===== src/rtl/data_memory_arbiter.sv =====
// rtl/data_memory_arbiter.sv - two-port request/grant arbiter sequencing accesses to a single-port data memory
// Optional feature macro: DMEM_ARB_ROUND_ROBIN_EN (round-robin tie-break; fixed port-0 priority when undefined)
module data_memory_arbiter #(
  parameter int ADDR_WIDTH = 16,
  parameter int DATA_WIDTH = 8
) (
  input  logic                  clk,
  input  logic                  reset,
  input  logic                  req0,
  input  logic                  req1,
  input  logic                  we0,
  input  logic                  we1,
  input  logic [ADDR_WIDTH-1:0] addr0,
  input  logic [ADDR_WIDTH-1:0] addr1,
  input  logic [DATA_WIDTH-1:0] wdata0,
  input  logic [DATA_WIDTH-1:0] wdata1,
  output logic                  gnt0,
  output logic                  gnt1,
  output logic                  rvalid0,
  output logic                  rvalid1,
  output logic [DATA_WIDTH-1:0] rdata,
  output logic                  busy,
  output logic                  mem_write_en,
  output logic [ADDR_WIDTH-1:0] mem_address,
  output logic [DATA_WIDTH-1:0] mem_data_in,
  input  logic [DATA_WIDTH-1:0] mem_data_out
);

  typedef enum logic [1:0] {
    IDLE  = 2'd0,
    WRITE = 2'd1,
    READ  = 2'd2
  } state_t;

  state_t state;
  state_t state_next;

  logic req_any;
  logic winner;      // 0 = port 0, 1 = port 1
  logic sel_we;
  logic take_cmd;    // a command is accepted at this edge
  logic owner;       // port that owns the command in flight

  assign req_any = req0 | req1;
  assign sel_we  = winner ? we1 : we0;

`ifdef DMEM_ARB_ROUND_ROBIN_EN
  logic last_grant;

  // On a tie the port not granted last wins; a lone requester always wins
  always_comb begin
    winner = req1;
    if (req0 && req1) begin
      winner = ~last_grant;
    end
  end

  // Remember which port was granted most recently; reset favours port 0
  always_ff @(posedge clk) begin
    if (reset) begin
      last_grant <= 1'b1;
    end else if (take_cmd) begin
      last_grant <= winner;
    end
  end
`else
  // Fixed priority: port 1 only wins when port 0 is not requesting
  always_comb begin
    winner = ~req0;
  end
`endif

  // State register
  always_ff @(posedge clk) begin
    if (reset) begin
      state <= IDLE;
    end else begin
      state <= state_next;
    end
  end

  // Next state and combinational outputs; requests are only looked at in IDLE
  always_comb begin
    state_next   = state;
    take_cmd     = 1'b0;
    busy         = (state != IDLE);
    mem_write_en = (state == WRITE) && !reset;
    case (state)
      IDLE: begin
        if (req_any) begin
          take_cmd   = 1'b1;
          state_next = sel_we ? WRITE : READ;
        end
      end
      WRITE:   state_next = IDLE;
      READ:    state_next = IDLE;
      default: state_next = IDLE;
    endcase
  end

  // Command latch, grant/response pulses and read data capture
  always_ff @(posedge clk) begin
    if (reset) begin
      gnt0        <= 1'b0;
      gnt1        <= 1'b0;
      rvalid0     <= 1'b0;
      rvalid1     <= 1'b0;
      rdata       <= '0;
      mem_address <= '0;
      mem_data_in <= '0;
      owner       <= 1'b0;
    end else begin
      gnt0    <= take_cmd && !winner;
      gnt1    <= take_cmd && winner;
      rvalid0 <= (state == READ) && !owner;
      rvalid1 <= (state == READ) && owner;
      if (take_cmd) begin
        owner       <= winner;
        mem_address <= winner ? addr1 : addr0;
        mem_data_in <= winner ? wdata1 : wdata0;
      end
      if (state == READ) begin
        rdata <= mem_data_out;
      end
    end
  end

endmodule


===== config.mk =====
export PLATFORM = asap7
export DESIGN_NAME = data_memory_arbiter
export DESIGN_NICKNAME = d
export VERILOG_FILES = /design/src/rtl/data_memory_arbiter.sv
export SDC_FILE = /design/constraint.sdc
export NUM_CORES = 1
export LEC_CHECK = 0
export BUFFER_PORTS_ARGS = -buffer_cell BUFx3_ASAP7_75t_R
export CELL_PAD_IN_SITES_DETAIL_PLACEMENT = 1
export CELL_PAD_IN_SITES_GLOBAL_PLACEMENT = 2
export CORE_UTILIZATION = 31
export CORNER = TC
export CTS_BUF_LIST = BUFx4_ASAP7_75t_R BUFx8_ASAP7_75t_R
export CTS_CLUSTER_DIAMETER = 10
export DETAILED_ROUTE_END_ITERATION = 16
export PLACE_DENSITY = 0.95
export SYNTH_ARGS = -nofsm -noshare
export SYNTH_HDL_FRONTEND = slang
export SYNTH_SLANG_ARGS = --single-unit
export TNS_END_PERCENT = 5

===== constraint.sdc =====
# times in ps, capacitances in fF
create_clock -name clk -period 380 [get_ports clk]
set_clock_uncertainty 20 [all_clocks]
set_input_delay 19 -clock clk [delete_from_list [all_inputs] [get_ports clk]]
set_output_delay 19 -clock clk [all_outputs]
set_load 2 [all_outputs]

==> qor.yml, run 1 <==
status: "finished, final reports clean"
drc: 0
yosysSeqAreaShare_pct: 41.69
hold_viol: 0
swShare_pct: 27.59
peakVddDrop_v: 0.001887
grt_pass1_vias: 2580
hold_end: "gnt0"
utilization_pct: 47.08
grtUsagem3_pct: 14.80
multi_input_area_um2: 12.45
boundaryPins: 100
leakage_nw: 37.67
nNetsFinal: 425
root_buffer: "BUFx4"
pwr-share-seq_pct: 44.8
pre_cts_slack_ps: 126.8
syn_inst: 229
synth-main-ff-cell: "DFFHQNx1"
yosysTopAreaCell: "DFFHQNx1"
netlist_top_cells_area: "DFFHQNx1, OA211x2, AND2x2"
core_um2: 85.76
synth.avg_cell_area_um2: 0.1191
hold_buffers: 40
stdcell_count: 432
pwr-share-comb_pct: 34.4
rrSetupSlack_ps: 128
fillers: 637
fp.dieArea_um2: 129.5
dp_cells: 384
r2r_cells: 5
fmax_mhz: 3890
worst-endpoint-arrival_ps: 218
yosysWarningCount: 1
cp.required_ps: 341
layout_setup_ws_ps: 122.9
synth-simple-area-share_pct: 22.23
wl_per_cell_um: 1.683
grt_pass1_wl_mm: 1.146
holdWs_ps: 1.919
drt-pass1-iter-count: 2
cts_inserted_buffers: 5
synth_top_area_share_pct: 41.69
insertion_delay_ps: 56
postLayoutCellArea_um2: 40.37
grt_busiest_layer: "M3"
setup_violations: 0
critPathCaptureType: "output pin"
slowest_stage: "DFFHQNx1"
synth.distinct_cells: 15
hold_start: "req0"
crit_chain: "INVx1, AND3x1, BUFx3"
yosysMostFrequentCell: "INVx1"
ff_latch_area_um2: 11.37
routed_wirelength_um: 727
p_switching_uw: 87.60
maxCapViolCount: 0
ant_nets: 0
path_clk_slew_ps: 24
critPathKind: "flip-flop to output pin"
die-width_um: 11.38
dpl-instance-area_um2: 36.77
synthAdderAreaFrac_pct: 0
async_flop_share_pct: 0
r2r-end: "mem_data_in[0]"
grtUsagem2_pct: 13.56
clock_sinks: 39
cts_tree: "built"
rr_startpoint: "state[0]"
track_usage_pct: 7.109
n_antenna_cell: 0
hold_depth: 3
m2Wirelength_um: 274
grt_overflow: 0
use_m4_pct: 3.034
drtIter0Drc: 42
die_h_um: 11.38
grt_start_max_net_pins: 40
cts_resized: 0
power.internal_uw: 229.8
power_frac_clock_pct: 20.8
tns_ps: 0
dpl.hpwl_um: 515.5
syn_area_um2: 27.28
routed-wl-m3_um: 336
hp-class: "primary input to flip-flop"
synth_comb_area_leader: "compound AO/OA/AOI/OAI gates"
port_buffers: 99
period_minus_slack_ps: 257.1
clockBufferDepth: 2
synth_xor_area_share_pct: 0
ys_ff_latch: 39
synth-compound-area-share_pct: 23.41
drive_above_1_share_pct: 65.66
slew_violations: 0
postCtsSetupRepairBufs: 0
rsz0062_at_grt: "no"
min_period_over_period_pct: 67.66
synthTopCellsByCount: "INVx1, DFFHQNx1, OA211x2"
start_kind: "flip-flop"
syn_nets: 291
critPathMaxFanout: 10
slew_headroom_pct: 32.11
rows: 34
initial_utilization_pct: 31.81
vias_per_cell: 5.616
total_power_uw: 317.4
place_congestion: 0.5209
p_per_area_nw_per_um2: 7863
max_stage_delay_ps: 62
num_vias: 2426
m4WireLength_um: 65
worstMarginPinSlew_ps: 217.3
htreeDepth: 2
syn2layout_area_growth_pct: 48.00
==> worst max-delay path: cells and delay by family (launching register included) <==
| kind | cells | cell delay [ps] |
|---|---|---|
| AND/OR/NAND/NOR | 1 | 35 |
| buffers and inverters | 2 | 64 |
| flip-flops | 1 | 62 |
==> worst max-delay path by stage <==
| stage | start | end | slack (ps) | depth (start not counted) |
|---|---|---|---|---|
| 3_3_place_gp | state[0] | mem_address[11] | 132 | 5 |
| 5_1_grt | reset | mem_write_en | 113 | 5 |
| 6_report | state[0] | mem_write_en | 123 | 3 |
| 3_5_place_dp | state[0] | mem_address[11] | 127 | 5 |
| 4_1_cts | state[0] | mem_write_en | 121 | 3 |
| 2_1_floorplan | state[0] | mem_address[0] | 158 | 5 |
==> kinds of logic after synthesis <==
kind of cell	Yosys count
buf+inv	60
simple gates	69
compound gates	61
flops	39
==> power groups by stage <==
stage | combinational, mW | sequential [mW] | clock (mW)
detailed placement | 0.103 | 0.147 | 0
finish | 0.109 | 0.142 | 0.0661
global placement | 0.102 | 0.147 | 0
global route | 0.115 | 0.143 | 0.0700
CTS | 0.110 | 0.142 | 0.0672
floorplan | 0.0687 | 0.147 | 0
==> per-layer routing <==
| layer | share of wire, % | vias up |
|---|---|---|
| M1 | - | 1008 |
| M2 | 38 | 1227 |
| M3 | 46 | 132 |
| M4 | 8.9 | 59 |
| M5 | 6.7 | 0 |
| M6 | 0 | 0 |
| M7 | 0 | - |
==> cell usage in the layout, fill, tap and decap left out <==
cell type    n
BUFx6f       1
AND2x2      27
OR4x1        1
OR3x1        9
AO21x1      25
DFFHQNx1    39
AND3x1       4
BUFx4        5
OR2x2       25
NAND2x1      2
BUFx3      101
INVx2        4
AND4x1       1
OA211x2     36
BUFx2       40
INVx1       44
==> layout make-up <==
| type | instances | share of cell area (%) |
|---|---|---|
| sequential | 39 | 28.17 |
| clock inverter | 3 | 0.4334 |
| tap | 68 | 4.912 |
| inverter | 45 | 4.912 |
| clock buffer | 5 | 1.264 |
| timing repair buffer | 142 | 29.47 |
| multi-input combinational | 130 | 30.84 |
==> registers in the layout, indices dropped and copies added, names as in the netlist <==
register / flops
gnt0: 1
gnt1: 1
mem_address: 16
mem_data_in: 8
owner: 1
rdata: 8
rvalid0: 1
rvalid1: 1
state: 2
Note: power is estimated with default switching activity, not from simulation.
==> run 2: changes to the inputs <==
- CORE_UTILIZATION: 31 -> 28
- PLACE_DENSITY: 0.95 -> 0.9
- clock period: 380 -> 260 ps (I/O delays scaled with it)
==> qor.yml, run 2 (synthesis results as in run 1) <==
fp.dieArea_um2: 140.9  # +8.8%
drc: 0  # unchanged
core_um2: 95.53  # +11%
syn2layout_area_growth_pct: 60.66
slew_violations: 0  # unchanged
boundaryPins: 100  # unchanged
leakage_nw: 40.87  # +8.5%
regMostFlops: "mem_address"
dpl.hpwl_um: 526.7  # +2.2%
drive_above_1_share_pct: 69.68  # +4.0 points
m4WireLength_um: 60  # -7.7%
routed-wl-m3_um: 381  # +13%
hold_start: "mem_data_out[3]"
die_h_um: 11.87  # +4.3%
hp-class: "primary input to flip-flop"
place_congestion: 0.4960  # -4.8%
nNetsFinal: 470  # +11%
port_buffers: 99  # unchanged
worst-endpoint-arrival_ps: 281  # +63 ps
grt_start_max_net_pins: 29  # -28%
final_common_cell: "BUFx3"
vias_per_cell: 5.457  # -2.8%
slowest_stage: "OA211x2"
postCtsSetupRepairBufs: 0  # unchanged
hold_viol: 0  # unchanged
maxCapViolCount: 0  # unchanged
num_vias: 2625  # +8.2%
rr_startpoint: "state[0]"
insertion_delay_ps: 56  # about the same
postLayoutCellArea_um2: 43.83  # +8.6%
critPathKind: "flip-flop to flip-flop"
reg_top3: "mem_address (16), mem_data_in (8), rdata (8)"
drt-pass1-iter-count: 3  # +1
r2r_cells: 3  # -2
rrSetupSlack_ps: 12  # -116 ps
critPathMaxFanout: 27  # +17
grt_pass1_vias: 2812  # +9.0%
root_buffer: "BUFx4"
hold_depth: 4  # +1
fmax_mhz: 4026
cp.depth: 3  # unchanged
worstMarginPinSlew_ps: 99.92  # -117.3 ps
clock_sinks: 39  # unchanged
wl_per_cell_um: 1.672  # -0.67%
status: "finished, final reports clean"
largest_register_ff_count: 16  # unchanged
cp_num_buf_inv: 0  # -2
clockBufferDepth: 2  # unchanged
die-width_um: 11.87  # +4.3%
rsz0062_at_grt: "no"
min_period_over_period_pct: 95.53
drtIter0Drc: 46  # +9.5%
critPathCaptureType: "flip-flop"
cts_inserted_buffers: 5  # unchanged
crit_chain: "OA211x2, OR2x2, OA211x2"
cts_tree: "built"
start_kind: "flip-flop"
htreeDepth: 2  # unchanged
n_antenna_cell: 0  # unchanged
dpl-instance-area_um2: 37.15  # +1.0%
period_minus_slack_ps: 248.4
worst_path_most_repeated_cell: "OA211x2"
m2Wirelength_um: 291  # +6.2%
peakVddDrop_v: 0.002698  # +43%
slew_headroom_pct: 68.78  # +37 points
grt_pass1_wl_mm: 1.253  # +9.3%
hold_end: "rdata[3]"
mostFrequentLayoutCells: "BUFx3, BUFx2, INVx1"
p_per_area_nw_per_um2: 10970  # +40%
rows: 36  # +5.9%
cp.required_ps: 293  # -48 ps
max_stage_delay_ps: 82  # +20 ps
r2r-end: "mem_address[11]"
track_usage_pct: 7.126  # +0.017 points
cp_top_family: "compound AO/OA/AOI/OAI gates"
tns_ps: 0  # unchanged
path_clk_slew_ps: 24  # about the same
ant_nets: 0  # unchanged
routed_wirelength_um: 804  # +11%
setup_violations: 0  # unchanged
holdWs_ps: 0.6913  # -1.228 ps
grt_overflow: 0  # unchanged
initial_utilization_pct: 28.56  # -3.3 points
==> run 2: final cells by class <==
type                    instances  area [µm²]
repair buffers                187       15.22
well taps                      72       2.100
fillers                       695       51.70
clock inverters                 3      0.1750
clock buffers                   5      0.5103
flip-flops and latches         39       11.37
inverters                      45       1.997
multi-input cells             130       12.45
==> run 2: repair_timing <==
| item | CTS | global route |
|---|---|---|
| resized for setup | 0 | 1 |
| hold endpoints to repair | 37 | 5 |
| endpoints found under the setup margin | 0 | 1 |
| hold buffers | 77 | 5 |
==> run 2: tightest hold or removal path, stage by stage <==
cell,delay [ps]
BUFx2,13
BUFx3,14
OR3x1,13
OA211x2,21
==> run 2: report_power, final <==
group | switching [mW] | internal [mW] | total, mW | leakage, nW
logic | 0.0681 | 0.106 | 0.174 | 31.3
registers | 0.00561 | 0.202 | 0.208 | 8.80
clock network | 0.0606 | 0.0378 | 0.0985 | 0.750
==> run 2: how the worst max path moves through the flow <==
stage / startpoint / end / slack, ps
finish: state[0] / mem_address[11] / 12
global route: state[0] / mem_address[15] / 4
CTS: state[0] / mem_write_en / 4
detailed placement: state[0] / mem_address[11] / 22
global placement: state[0] / mem_address[0] / 25
floorplan: state[0] / mem_data_in[2] / 38
==> run 2: routing by layer <==
layer  global-route usage [%]  share of wire, %
M4                      2.704               7.5
M6                          0                 0
M7                          0                 0
M2                      13.59                36
M3                      14.78                47
M5                      3.795               8.7
==> run 2: metrics by stage <==
step / setup slack, ps / power, mW / utilization [%] / std cells
floorplan: 38.41 / 0.3150 / - / 229
global placement: 25.46 / 0.3647 / 38.89 / 391
CTS: 4.395 / 0.4817 / 45.48 / 476
detailed placement: 21.76 / 0.3666 / 38.89 / 391
finish: 11.61 / 0.4808 / 45.88 / 481
global route: 3.738 / 0.4971 / 45.88 / 481
